--- src/rtl/nand_vector_sequencer.sv ---
// Clocked stimulus/check harness for a two-input NAND network: walks a/b through
// 00,01,10,11, holds each vector HOLD cycles, samples c at window end and tallies mismatches.
module nand_vector_sequencer #(
    parameter int unsigned HOLD = 4
) (
    input  logic       clock,
    input  logic       reset,
    input  logic       start,
    input  logic       c,
    output logic       a,
    output logic       b,
    output logic       busy,
    output logic       done,
    output logic       pass,
    output logic [2:0] err_count,
    output logic [1:0] first_fail,
    output logic [1:0] vec_idx
);

    localparam int unsigned CNT_W = (HOLD + 1 > 2) ? $clog2(HOLD + 1) : 1;

    localparam logic [1:0] S_IDLE = 2'd0;
    localparam logic [1:0] S_RUN  = 2'd1;
    localparam logic [1:0] S_DONE = 2'd2;

    logic [1:0]       state_q, state_d;
    logic [CNT_W-1:0] cnt_q, cnt_d;
    logic [1:0]       vec_q, vec_d;
    logic             a_q, a_d;
    logic             b_q, b_d;
    logic             busy_q, busy_d;
    logic             done_q, done_d;
    logic             pass_q, pass_d;
    logic [2:0]       err_q, err_d;
    logic [1:0]       ff_q, ff_d;
    logic             win_end_c;
    logic             mismatch_c;

    assign win_end_c  = (cnt_q == CNT_W'(HOLD - 1));
    // The network should produce ~(a&b); equality with a&b is therefore a miss.
    assign mismatch_c = (c == (a_q & b_q));

    always_comb begin
        state_d = state_q;
        cnt_d   = cnt_q;
        vec_d   = vec_q;
        a_d     = a_q;
        b_d     = b_q;
        busy_d  = busy_q;
        done_d  = done_q;
        pass_d  = pass_q;
        err_d   = err_q;
        ff_d    = ff_q;

        case (state_q)
            S_IDLE, S_DONE: begin
                if (start) begin
                    state_d = S_RUN;
                    cnt_d   = '0;
                    vec_d   = 2'd0;
                    a_d     = 1'b0;
                    b_d     = 1'b0;
                    busy_d  = 1'b1;
                    done_d  = 1'b0;
                    pass_d  = 1'b0;
                    err_d   = 3'd0;
                    ff_d    = 2'd0;
                end
            end
            S_RUN: begin
                if (win_end_c) begin
                    if (mismatch_c) begin
                        err_d = err_q + 3'd1;
                        if (err_q == 3'd0) begin
                            ff_d = vec_q;
                        end
                    end
                    if (vec_q == 2'd3) begin
                        state_d = S_DONE;
                        busy_d  = 1'b0;
                        done_d  = 1'b1;
                        pass_d  = (err_d == 3'd0);
                    end else begin
                        vec_d = vec_q + 2'd1;
                        cnt_d = '0;
                        a_d   = vec_d[1];
                        b_d   = vec_d[0];
                    end
                end else begin
                    cnt_d = cnt_q + CNT_W'(1);
                end
            end
            default: begin
                state_d = S_IDLE;
            end
        endcase
    end

    always_ff @(posedge clock or posedge reset) begin
        if (reset) begin
            state_q <= S_IDLE;
            cnt_q   <= '0;
            vec_q   <= 2'd0;
            a_q     <= 1'b0;
            b_q     <= 1'b0;
            busy_q  <= 1'b0;
            done_q  <= 1'b0;
            pass_q  <= 1'b0;
            err_q   <= 3'd0;
            ff_q    <= 2'd0;
        end else begin
            state_q <= state_d;
            cnt_q   <= cnt_d;
            vec_q   <= vec_d;
            a_q     <= a_d;
            b_q     <= b_d;
            busy_q  <= busy_d;
            done_q  <= done_d;
            pass_q  <= pass_d;
            err_q   <= err_d;
            ff_q    <= ff_d;
        end
    end

    assign a          = a_q;
    assign b          = b_q;
    assign busy       = busy_q;
    assign done       = done_q;
    assign pass       = pass_q;
    assign err_count  = err_q;
    assign first_fail = ff_q;
    assign vec_idx    = vec_q;

endmodule

--- config.mk ---
export PLATFORM = asap7
export DESIGN_NAME = nand_vector_sequencer
export DESIGN_NICKNAME = d
export VERILOG_FILES = /design/src/rtl/nand_vector_sequencer.sv
export SDC_FILE = /design/constraint.sdc
export NUM_CORES = 1
export LEC_CHECK = 0
export BUFFER_PORTS_ARGS = -buffer_cell BUFx2_ASAP7_75t_R
export CORE_ASPECT_RATIO = 1.1
export CORE_MARGIN = 2
export CORE_UTILIZATION = 45
export CORNER = BC
export DETAILED_ROUTE_END_ITERATION = 8
export PLACE_DENSITY = 0.7
export SLEW_MARGIN = 5
export SYNTH_ARGS = -nofsm -noshare
export SYNTH_HDL_FRONTEND = slang
export SYNTH_SLANG_ARGS = --single-unit
export TNS_END_PERCENT = 1
--- constraint.sdc ---
# times in ps, capacitances in fF
create_clock -name clock -period 190 [get_ports clock]
set_clock_uncertainty 20 [all_clocks]
set_input_delay 19 -clock clock [delete_from_list [all_inputs] [get_ports clock]]
set_output_delay 19 -clock clock [all_outputs]
set_load 3 [all_outputs]
==> results of run 1 <==
[synthesized netlist by cell type, types with 3 or more instances]
library cell and n:
INVx1 15, BUFx2 3, OA21x2 7, AND3x1 7, DFFASRHQNx1 15, OR3x1 6, AO21x1 7, NAND2x1 3
[tightest hold or removal path: stages]
cell	delay [ps]
BUFx2	10
BUFx2	14
AND2x6	19
AOI21x1	6
[how the worst min path moves through the flow]
stage | from | endpoint | slack [ps] | cells after the start
4_1_cts | start | cnt_q[2]$_DFFE_PP0P_ | 3 | 4
6_report | start | done$_DFFE_PP0P_ | 3 | 4
5_1_grt | start | done$_DFFE_PP0P_ | 3 | 4
2_1_floorplan | reset | a$_DFFE_PP0P_ | 5 | 1
3_3_place_gp | done$_DFFE_PP0P_ | done$_DFFE_PP0P_ | 20 | 1
3_5_place_dp | done$_DFFE_PP0P_ | done$_DFFE_PP0P_ | 20 | 1
[area by class of cell]
type / count / area, sq um
multi-input cells: 53 / 5.686
fillers: 145 / 9.287
repair buffers: 26 / 2.056
well taps: 38 / 1.108
flip-flops and latches: 15 / 5.686
inverters: 16 / 0.7144
tie cells: 15 / 0.6561
clock buffers: 4 / 0.2916
[layout by cell type, fill, tap and decap left out]
cell type	synthesis	layout
BUFx6f	2	1
OA211x2	1	1
XNOR2x2	2	2
OR4x2	1	1
AND5x1	1	1
TIEHIx1	1	15
AND2x2	2	2
INVx2	1	1
NAND2x1	3	3
OR3x1	6	6
AO221x1	1	1
BUFx3	0	6
AO22x1	1	1
AOI21x1	1	1
NOR3x1	1	1
OR2x2	2	2
OAI22x1	2	2
AO21x1	7	7
OAI21x1	2	2
AO32x1	1	1
INVx1	15	15
OA21x2	7	7
DFFASRHQNx1	15	15
AND3x1	7	7
AND4x1	1	1
BUFx2	3	23
AOI211x1	2	2
AND2x6	1	1
OR5x1	1	1
[flip-flops by register name, summed over array words and instances (netlist names)]
name and flops:
first_fail 2, b 1, busy 1, state_q 2, cnt_q 3, a 1, err_count 3, pass 1
done 1
[metrics by stage]
stage	setup slack, ps	std cells	utilization
3_3_place_gp	7.368	158	0.6070
3_5_place_dp	5.799	158	0.6070
5_1_grt	2.302	167	0.6356
2_1_floorplan	3.117	104	-
6_report	5.377	167	0.6356
4_1_cts	4.371	166	0.6299
[report_power, final]
part           switching (mW)  internal, mW
logic                   0.235         0.220
clock network          0.0378        0.0281
registers              0.0333         0.173
[what timing repair did]
item,4_1_cts,5_1_grt
endpoints found under the setup margin,0,1
setup buffers,0,1
hold buffers,4,0
endpoints found under the hold margin,20,0
[kinds of logic after synthesis]
family                 Yosys count  synth area share
AO/OA/AOI/OAI                   25            0.2238
XOR/XNOR                         2           0.02537
buffers and inverters           21           0.09689
flip-flops                      15            0.4498
other                            1          0.003460
AND/OR/NAND/NOR                 26            0.2007
[metal layers]
metal	routed length, um	track usage	vias up
M1	-	-	369
M2	87	0.08080	500
M3	121	0.07083	53
M4	28	0.01408	10
M5	8	0.01301	0
M6	0	0	0
M7	0	0	-
==> results.yml, run 1 <==
final_layout:
  final_area_sq_um: 16.20
  antenna_cells: 0
  area_growth_pct: 28.14
  fin_nets: 134
  drive_gt1_frac: 0.3643
placement:
  io_buffers: 15
  place.gp.congestion: 0.4942
  placed_area_sq_um: 15.47
  dpl.hpwl_um: 199.3
sta:
  post-route-min-period_ps: 184.6
  maxSlewViolCount: 0
  setup_viol_count_final: 0
  hold_viol_final: 0
  whs_ps: 3.230
  fmax_ghz: 5.416
  finalSetupTns_ps: 0
  max-slew-margin-rel: 0.7166
  grt_setup_unrepaired: "false"
  worst_slew_pin_slew_ps: 90.70
  timing.final.crit_share: 0.9717
synth:
  synth_top_area_frac: 0.4498
  ys_ff_latch: 15
  synth.area.top_cells: "DFFASRHQNx1 45%, OA21x2 5.7%, INVx1 5.2%"
  synth_area_sq_um: 12.64
  yosysSeqAreaShare: 0.4498
  yosysWarningCount: 1
  ys.flop_type: "DFFASRHQNx1"
  syn-instance-count: 90
  synthArstFlopShare: 1.000
  synth_area_per_cell_sq_um: 0.1405
  synth_area_leader_cell: "DFFASRHQNx1"
  synthDistinctLibCells: 28
clocking:
  clockBufferDepth: 2
  ctsResizeCount: 0
  cts_made_buffers: 3
  cts_tree: "built"
  clk_pin_slew_worst_paths_ps: 20
  cts-root-buf: "BUFx2"
  clk_latency_ps: 32
  cts_max_level: 1
  clkSinkCount: 15
min_path:
  hold_class: "in -> reg"
critical_path:
  path_max_fanout: 5
  crit_buf_inv: 1
  arrival_ps: 185
  path_depth: 5
  crit_path_cell_trace: "BUFx3, OA21x2, OR3x1, XNOR2x2, AO22x1"
  r2r-start: "b$_DFFE_PP0P_"
  worstSetupPathType: "reg -> reg"
  cp-startpoint: "b$_DFFE_PP0P_"
  worstSetupEndpoint: "err_count[1]$_DFFE_PP0P_"
  path_delay_family: "flip-flops"
  cp.required_ps: 191
  cp_slowest_stage_delay_ps: 49
  crit_slowest_cell: "DFFASRHQNx1"
  rr_endpoint: "err_count[1]$_DFFE_PP0P_"
  startpoint_type: "register"
  reg2reg_slack_ps: 5
  end_kind: "register"
  reg2regPathDepth: 5
floorplan:
  die_h_um: 9.558
  row_count: 19
  dieArea_sq_um: 86.53
  initial_core_util: 0.4960
  coreArea_sq_um: 25.49
  die_w_um: 9.053
  ioPinCount: 16
power:
  powerDensity_nw_per_um2: 44870
  power_uw: 726.9
  ir_worst_vdd_mv: 14.61
  p_leak_nw: 7.736
grt:
  grt_pass1_vias: 856
  overflow: 0
  grt_max_degree: 16
  grt_pass1_wl_um: 400
  grt_use_total: 0.03662
routing:
  routedWlPerCell_um: 1.467
  drt_wl_total_um: 245
  drc: 0
  dr.pass1.iters: 2
  drt_iter0_drc: 33
  vias: 932
  viasPerCell: 5.581
  drtAntennaViolNets: 0
run_status:
  status: "completed"
flow_run:
  maxCapViolations: 0
(Power assumes the default switching activity.)
==> run 2: changes to the inputs <==
--- a/config.mk
+++ b/config.mk
@@ -12,6 +12,7 @@
 export CORNER = BC
 export DETAILED_ROUTE_END_ITERATION = 8
 export PLACE_DENSITY = 0.7
+export SETUP_SLACK_MARGIN = 10.0
 export SLEW_MARGIN = 5
 export SYNTH_ARGS = -nofsm -noshare
 export SYNTH_HDL_FRONTEND = slang
==> results.yml, run 2 (synthesis gave the netlist of run 1 again) <==
critical_path:
  path_max_fanout: 5
  end_kind: "register"
  crit_path_cell_trace: "BUFx3, OA21x2, OR3x1, XNOR2x2, AO22x1"
  crit_slowest_cell: "DFFASRHQNx1"
  arrival_ps: 184
  startpoint_type: "register"
  worstSetupPathType: "reg -> reg"
  cp_slowest_stage_delay_ps: 49
  cp.required_ps: 189
  reg2regPathDepth: 5
grt:
  grt_max_degree: 16
  grt_most_used_layer: "M2"
  grt_util_m2: 0.07617
  grt_pass1_vias: 896
  grt_pass1_wl_um: 395
  overflow: 0
  gr-usage-m4: 0.01311
  grt_use_m3: 0.07011
  grt_use_total: 0.03555
final_layout:
  fin_nets: 134
  final_area_sq_um: 16.33
  fill_cells: 137
  area_growth_pct: 29.18
  most-common-layout-cells: "22 x BUFx2, 15 x INVx1, 15 x DFFASRHQNx1, 15 x TIEHIx1"
  layout_commonest_cell: "BUFx2"
  drive_gt1_frac: 0.3798
  antenna_cells: 0
clocking:
  cts_made_buffers: 3
  clk_pin_slew_worst_paths_ps: 22
  cts_max_level: 1
  cts_tree: "built"
  clk_latency_ps: 32
  cts-root-buf: "BUFx2"
  clkSinkCount: 15
  clockBufferDepth: 2
routing:
  routedWlPerCell_um: 1.467
  drt_iter0_drc: 28
  vias: 966
  drc: 0
  drtAntennaViolNets: 0
  drt_wl_total_um: 245
  viasPerCell: 5.784
  dr.pass1.iters: 2
run_status:
  status: "completed"
sta:
  timing.final.crit_share: 0.9696
  grt_setup_unrepaired: "true"
  fmax_ghz: 5.428
  max-slew-margin-rel: 0.7236
  post-route-min-period_ps: 184.2
  setup_viol_count_final: 0
  maxSlewViolCount: 0
  hold_viol_final: 0
  finalSetupTns_ps: 0
  worst_slew_pin_slew_ps: 88.45
  setup_ws_ps: 5.773
power:
  p_leak_nw: 7.905
  ir_worst_vdd_mv: 16.42
  powerDensity_nw_per_um2: 46360
min_path:
  hold_class: "in -> reg"
  worstHoldPathCells: 4
flow_run:
  maxCapViolations: 0
floorplan:
  row_count: 19
  die_w_um: 9.053
  dieArea_sq_um: 86.53
  coreArea_sq_um: 25.49
  ioPinCount: 16
  initial_core_util: 0.4960
  die_h_um: 9.558
placement:
  pre_cts_slack_ps: 4.684
  placed_area_sq_um: 15.47
  io_buffers: 15
  dpl.hpwl_um: 198.4
  place.gp.congestion: 0.5084
==> run 2: path summary, 6_finish.rpt <==
check | from | to | slack [ps]
worst max-delay path | b$_DFFE_PP0P_ | err_count[1]$_DFFE_PP0P_ | 6
worst min-delay path | start | done$_DFFE_PP0P_ | 2
worst max register to register | b$_DFFE_PP0P_ | err_count[1]$_DFFE_PP0P_ | 6
worst min register to register | done$_DFFE_PP0P_ | done$_DFFE_PP0P_ | 20
max in group asynchronous | reset | cnt_q[1]$_DFFE_PP0P_ | 125
min in group asynchronous | reset | pass$_DFFE_PP0P_ | 7
==> run 2: metrics by stage <==
| stage | instances | hold slack (ps) | utilization | power (mW) |
|---|---|---|---|---|
| global placement | 158 | 19.38 | 0.6070 | 0.6477 |
| detailed placement | 158 | 19.65 | 0.6070 | 0.6535 |
| global route | 167 | 0.8849 | 0.6407 | 0.7853 |
| CTS | 167 | 1.268 | 0.6396 | 0.7568 |
| floorplan | 104 | 4.521 | - | 0.5758 |
| finish | 167 | 2.095 | 0.6407 | 0.7570 |
==> run 2: layout make-up <==
cell class / instances / area (sq um) / area share
multi-input cells: 53 / 5.715 / 0.3500
flip-flops and latches: 15 / 5.686 / 0.3482
repair buffers: 26 / 1.997 / 0.1223
well taps: 38 / 1.108 / 0.06786
inverters: 16 / 0.7144 / 0.04375
tie cells: 15 / 0.6561 / 0.04018
clock buffers: 4 / 0.4520 / 0.02768
==> run 2: where the power goes <==
group	leakage, nW	switching (mW)	internal (mW)	total [mW]
clock network	0.359	0.0403	0.0567	0.0970
registers	1.67	0.0358	0.173	0.208
logic	5.88	0.232	0.219	0.452
total	7.91	0.309	0.448	0.757
==> run 2: worst max-delay path, delay by kind of cell (launching register included) <==
family | cells | cell delay (ps)
buffers and inverters | 1 | 21
xor gates and xnor gates | 1 | 22
and+or+nand+nor | 1 | 24
DFF | 1 | 49
AOI/OAI and AO/OA | 2 | 34
==> run 2: repair_timing <==
action,CTS,global route
hold endpoints to repair,20,0
endpoints found under the setup margin,4,10
gates resized for setup,0,2
setup buffers,1,0
pin swaps,2,0
hold buffers,4,0
==> run 2: metal layers <==
metal	wire (um)	up-vias	part of all wire
M1	-	369	-
M5	9	0	0.037
M2	90	540	0.37
M4	22	11	0.090
M7	0	-	0
M6	0	0	0
M3	122	46	0.50
==> run 3: changes to the inputs <==
--- a/config.mk
+++ b/config.mk
@@ -8,10 +8,11 @@
 export BUFFER_PORTS_ARGS = -buffer_cell BUFx2_ASAP7_75t_R
 export CORE_ASPECT_RATIO = 1.1
 export CORE_MARGIN = 2
-export CORE_UTILIZATION = 45
+export CORE_UTILIZATION = 50
 export CORNER = BC
+export CTS_CLUSTER_SIZE = 28
 export DETAILED_ROUTE_END_ITERATION = 8
-export PLACE_DENSITY = 0.7
+export PLACE_DENSITY = 0.76
 export SETUP_SLACK_MARGIN = 10.0
 export SLEW_MARGIN = 5
 export SYNTH_ARGS = -nofsm -noshare
==> results.yml, run 3 (synthesis gave the netlist of run 1 again) <==
run_status:
  status: "completed"
power:
  switchingPower_uw: 305.1
  powerDensity_nw_per_um2: 44950
  pwr-share-seq: 0.284
  power_uw: 726.8
  power_frac_clock: 0.089
  p_leak_nw: 7.737
  p_int_uw: 421.6
  ir_worst_vdd_mv: 15.51
  switching_share: 0.4198
  pwr-share-comb: 0.627
critical_path:
  cp_slowest_stage_delay_ps: 47
  cp.required_ps: 190
  startpoint_type: "register"
  crit_path_cell_trace: "BUFx3, OA21x2, OR3x1, XNOR2x2, AO22x1"
  crit_slowest_cell: "DFFASRHQNx1"
  reg2reg_slack_ps: 10
  rr_endpoint: "err_count[1]$_DFFE_PP0P_"
  path_max_fanout: 5
  crit_buf_inv: 1
  worstSetupPathType: "reg -> reg"
  path_delay_family: "flip-flops"
  r2r-start: "b$_DFFE_PP0P_"
  reg2regPathDepth: 5
  end_kind: "register"
  arrival_ps: 180
final_layout:
  antenna_cells: 0
  fin_nets: 135
  layout_commonest_cell: "BUFx2"
  drive_gt1_frac: 0.3692
  most-common-layout-cells: "23 x BUFx2, 15 x INVx1, 15 x DFFASRHQNx1, 15 x TIEHIx1, 8 x BUFx3"
  area_growth_pct: 27.91
routing:
  drt_iter0_drc: 48
  drt_wl_total_um: 244
  dr.pass1.iters: 4
  wl_m3_um: 120
  m2Wirelength_um: 88
  drc: 0
  routedWlPerCell_um: 1.470
  routed-wl-m4_um: 23
  top_layer_used: "M5"
  drtAntennaViolNets: 0
  vias: 959
  viasPerCell: 5.777
sta:
  post-route-min-period_ps: 179.9
  grt_setup_unrepaired: "true"
  finalSetupTns_ps: 0
  max-slew-margin-rel: 0.7208
  fmax_ghz: 5.557
  worst_slew_pin_slew_ps: 89.35
  setup_viol_count_final: 0
  timing.final.crit_share: 0.9471
  maxSlewViolCount: 0
  hold_viol_final: 0
floorplan:
  coreArea_sq_um: 22.83
  initial_core_util: 0.5537
  dieArea_sq_um: 81.55
  ioPinCount: 16
  die_w_um: 8.794
  row_count: 18
  die_h_um: 9.273
grt:
  grt_pass1_wl_um: 396
  grt_use_total: 0.03700
  grt_pass1_vias: 891
  overflow: 0
  grt_max_degree: 16
placement:
  place.gp.congestion: 0.5219
  io_buffers: 15
  dpl.hpwl_um: 193.8
min_path:
  hold_class: "in -> reg"
  min_to: "done$_DFFE_PP0P_"
  min-delay-start: "start"
  worstHoldPathCells: 4
clocking:
  clk_latency_ps: 31
  cts-root-buf: "BUFx2"
  clk_pin_slew_worst_paths_ps: 19
  cts_max_level: 1
  clockBufferDepth: 2
  cts_tree: "built"
  clkSinkCount: 15
  cts_made_buffers: 3
flow_run:
  maxCapViolations: 0
[run 3: cell types whose count changed in the layout (fill, tap and decap cells not counted)]
| cell | before | now |
|---|---|---|
| AO21x2 | 1 | 0 |
| BUFx12 | 1 | 0 |
| BUFx3 | 7 | 8 |
| AND3x2 | 1 | 0 |
| AND3x1 | 6 | 7 |
| BUFx2 | 22 | 23 |
| AO21x1 | 6 | 7 |
[run 3: final cells by class]
class,instances,area (sq um)
fill,121,6.663
sequential,15,5.686
multi-input combinational,53,5.686
timing repair buffer,27,2.085
tap,36,1.050
inverter,16,0.7144
tie,15,0.6561
clock buffer,4,0.2916
[run 3: per-layer routing]
metal  global-route usage  vias up
M3                0.07461       63
M5                0.01548        0
M6                      0        0
M4                0.01297       14
M7                      0        -
M1                      -      371
M2                0.07665      511
[run 3: repair_timing]
action	in CTS	in global routing
endpoints found under the hold margin	20	0
setup buffers	2	0
pin swaps	0	1
gates resized for setup	0	0
setup endpoints to repair	2	7
hold buffers	4	0
[run 3: through the flow]
stage / hold slack [ps] / setup WS (ps) / area [sq um] / utilization / std cells
6_report: 3.354 / 10.05 / 16.17 / 0.7082 / 166
3_3_place_gp: 19.31 / 4.803 / 15.41 / 0.6750 / 156
4_1_cts: 2.373 / 10.52 / 16.17 / 0.7082 / 166
2_1_floorplan: 4.521 / 5.559 / 13.25 / - / 104
3_5_place_dp: 19.63 / 4.888 / 15.41 / 0.6750 / 156
5_1_grt: 2.447 / 8.286 / 16.17 / 0.7082 / 166
[run 3: worst reg2reg max path, delay by kind of cell (launching register included)]
kind / cells / stage delay (ps)
xor gates and xnor gates: 1 / 22
AOI/OAI and AO/OA: 2 / 34
DFF: 1 / 47
buffers and inverters: 1 / 21
and+or+nand+nor: 1 / 24
[run 3: worst max path at each step]
stage	slack, ps	cells after the start	start	to
5_1_grt	8	3	b$_DFFE_PP0P_	b
4_1_cts	11	5	b$_DFFE_PP0P_	err_count[1]$_DFFE_PP0P_
6_report	10	5	b$_DFFE_PP0P_	err_count[1]$_DFFE_PP0P_
2_1_floorplan	6	5	a$_DFFE_PP0P_	cnt_q[1]$_DFFE_PP0P_
3_3_place_gp	5	4	a$_DFFE_PP0P_	cnt_q[1]$_DFFE_PP0P_
3_5_place_dp	5	4	a$_DFFE_PP0P_	cnt_q[1]$_DFFE_PP0P_
[run 3: power groups by stage]
stage / combinational, mW / sequential [mW] / clock (mW)
after CTS: 0.457 / 0.206 / 0.0660
final: 0.455 / 0.207 / 0.0649
after global routing: 0.473 / 0.209 / 0.0717
after global placement: 0.433 / 0.214 / 0
after detailed placement: 0.437 / 0.214 / 0
after floorplan: 0.354 / 0.222 / 0
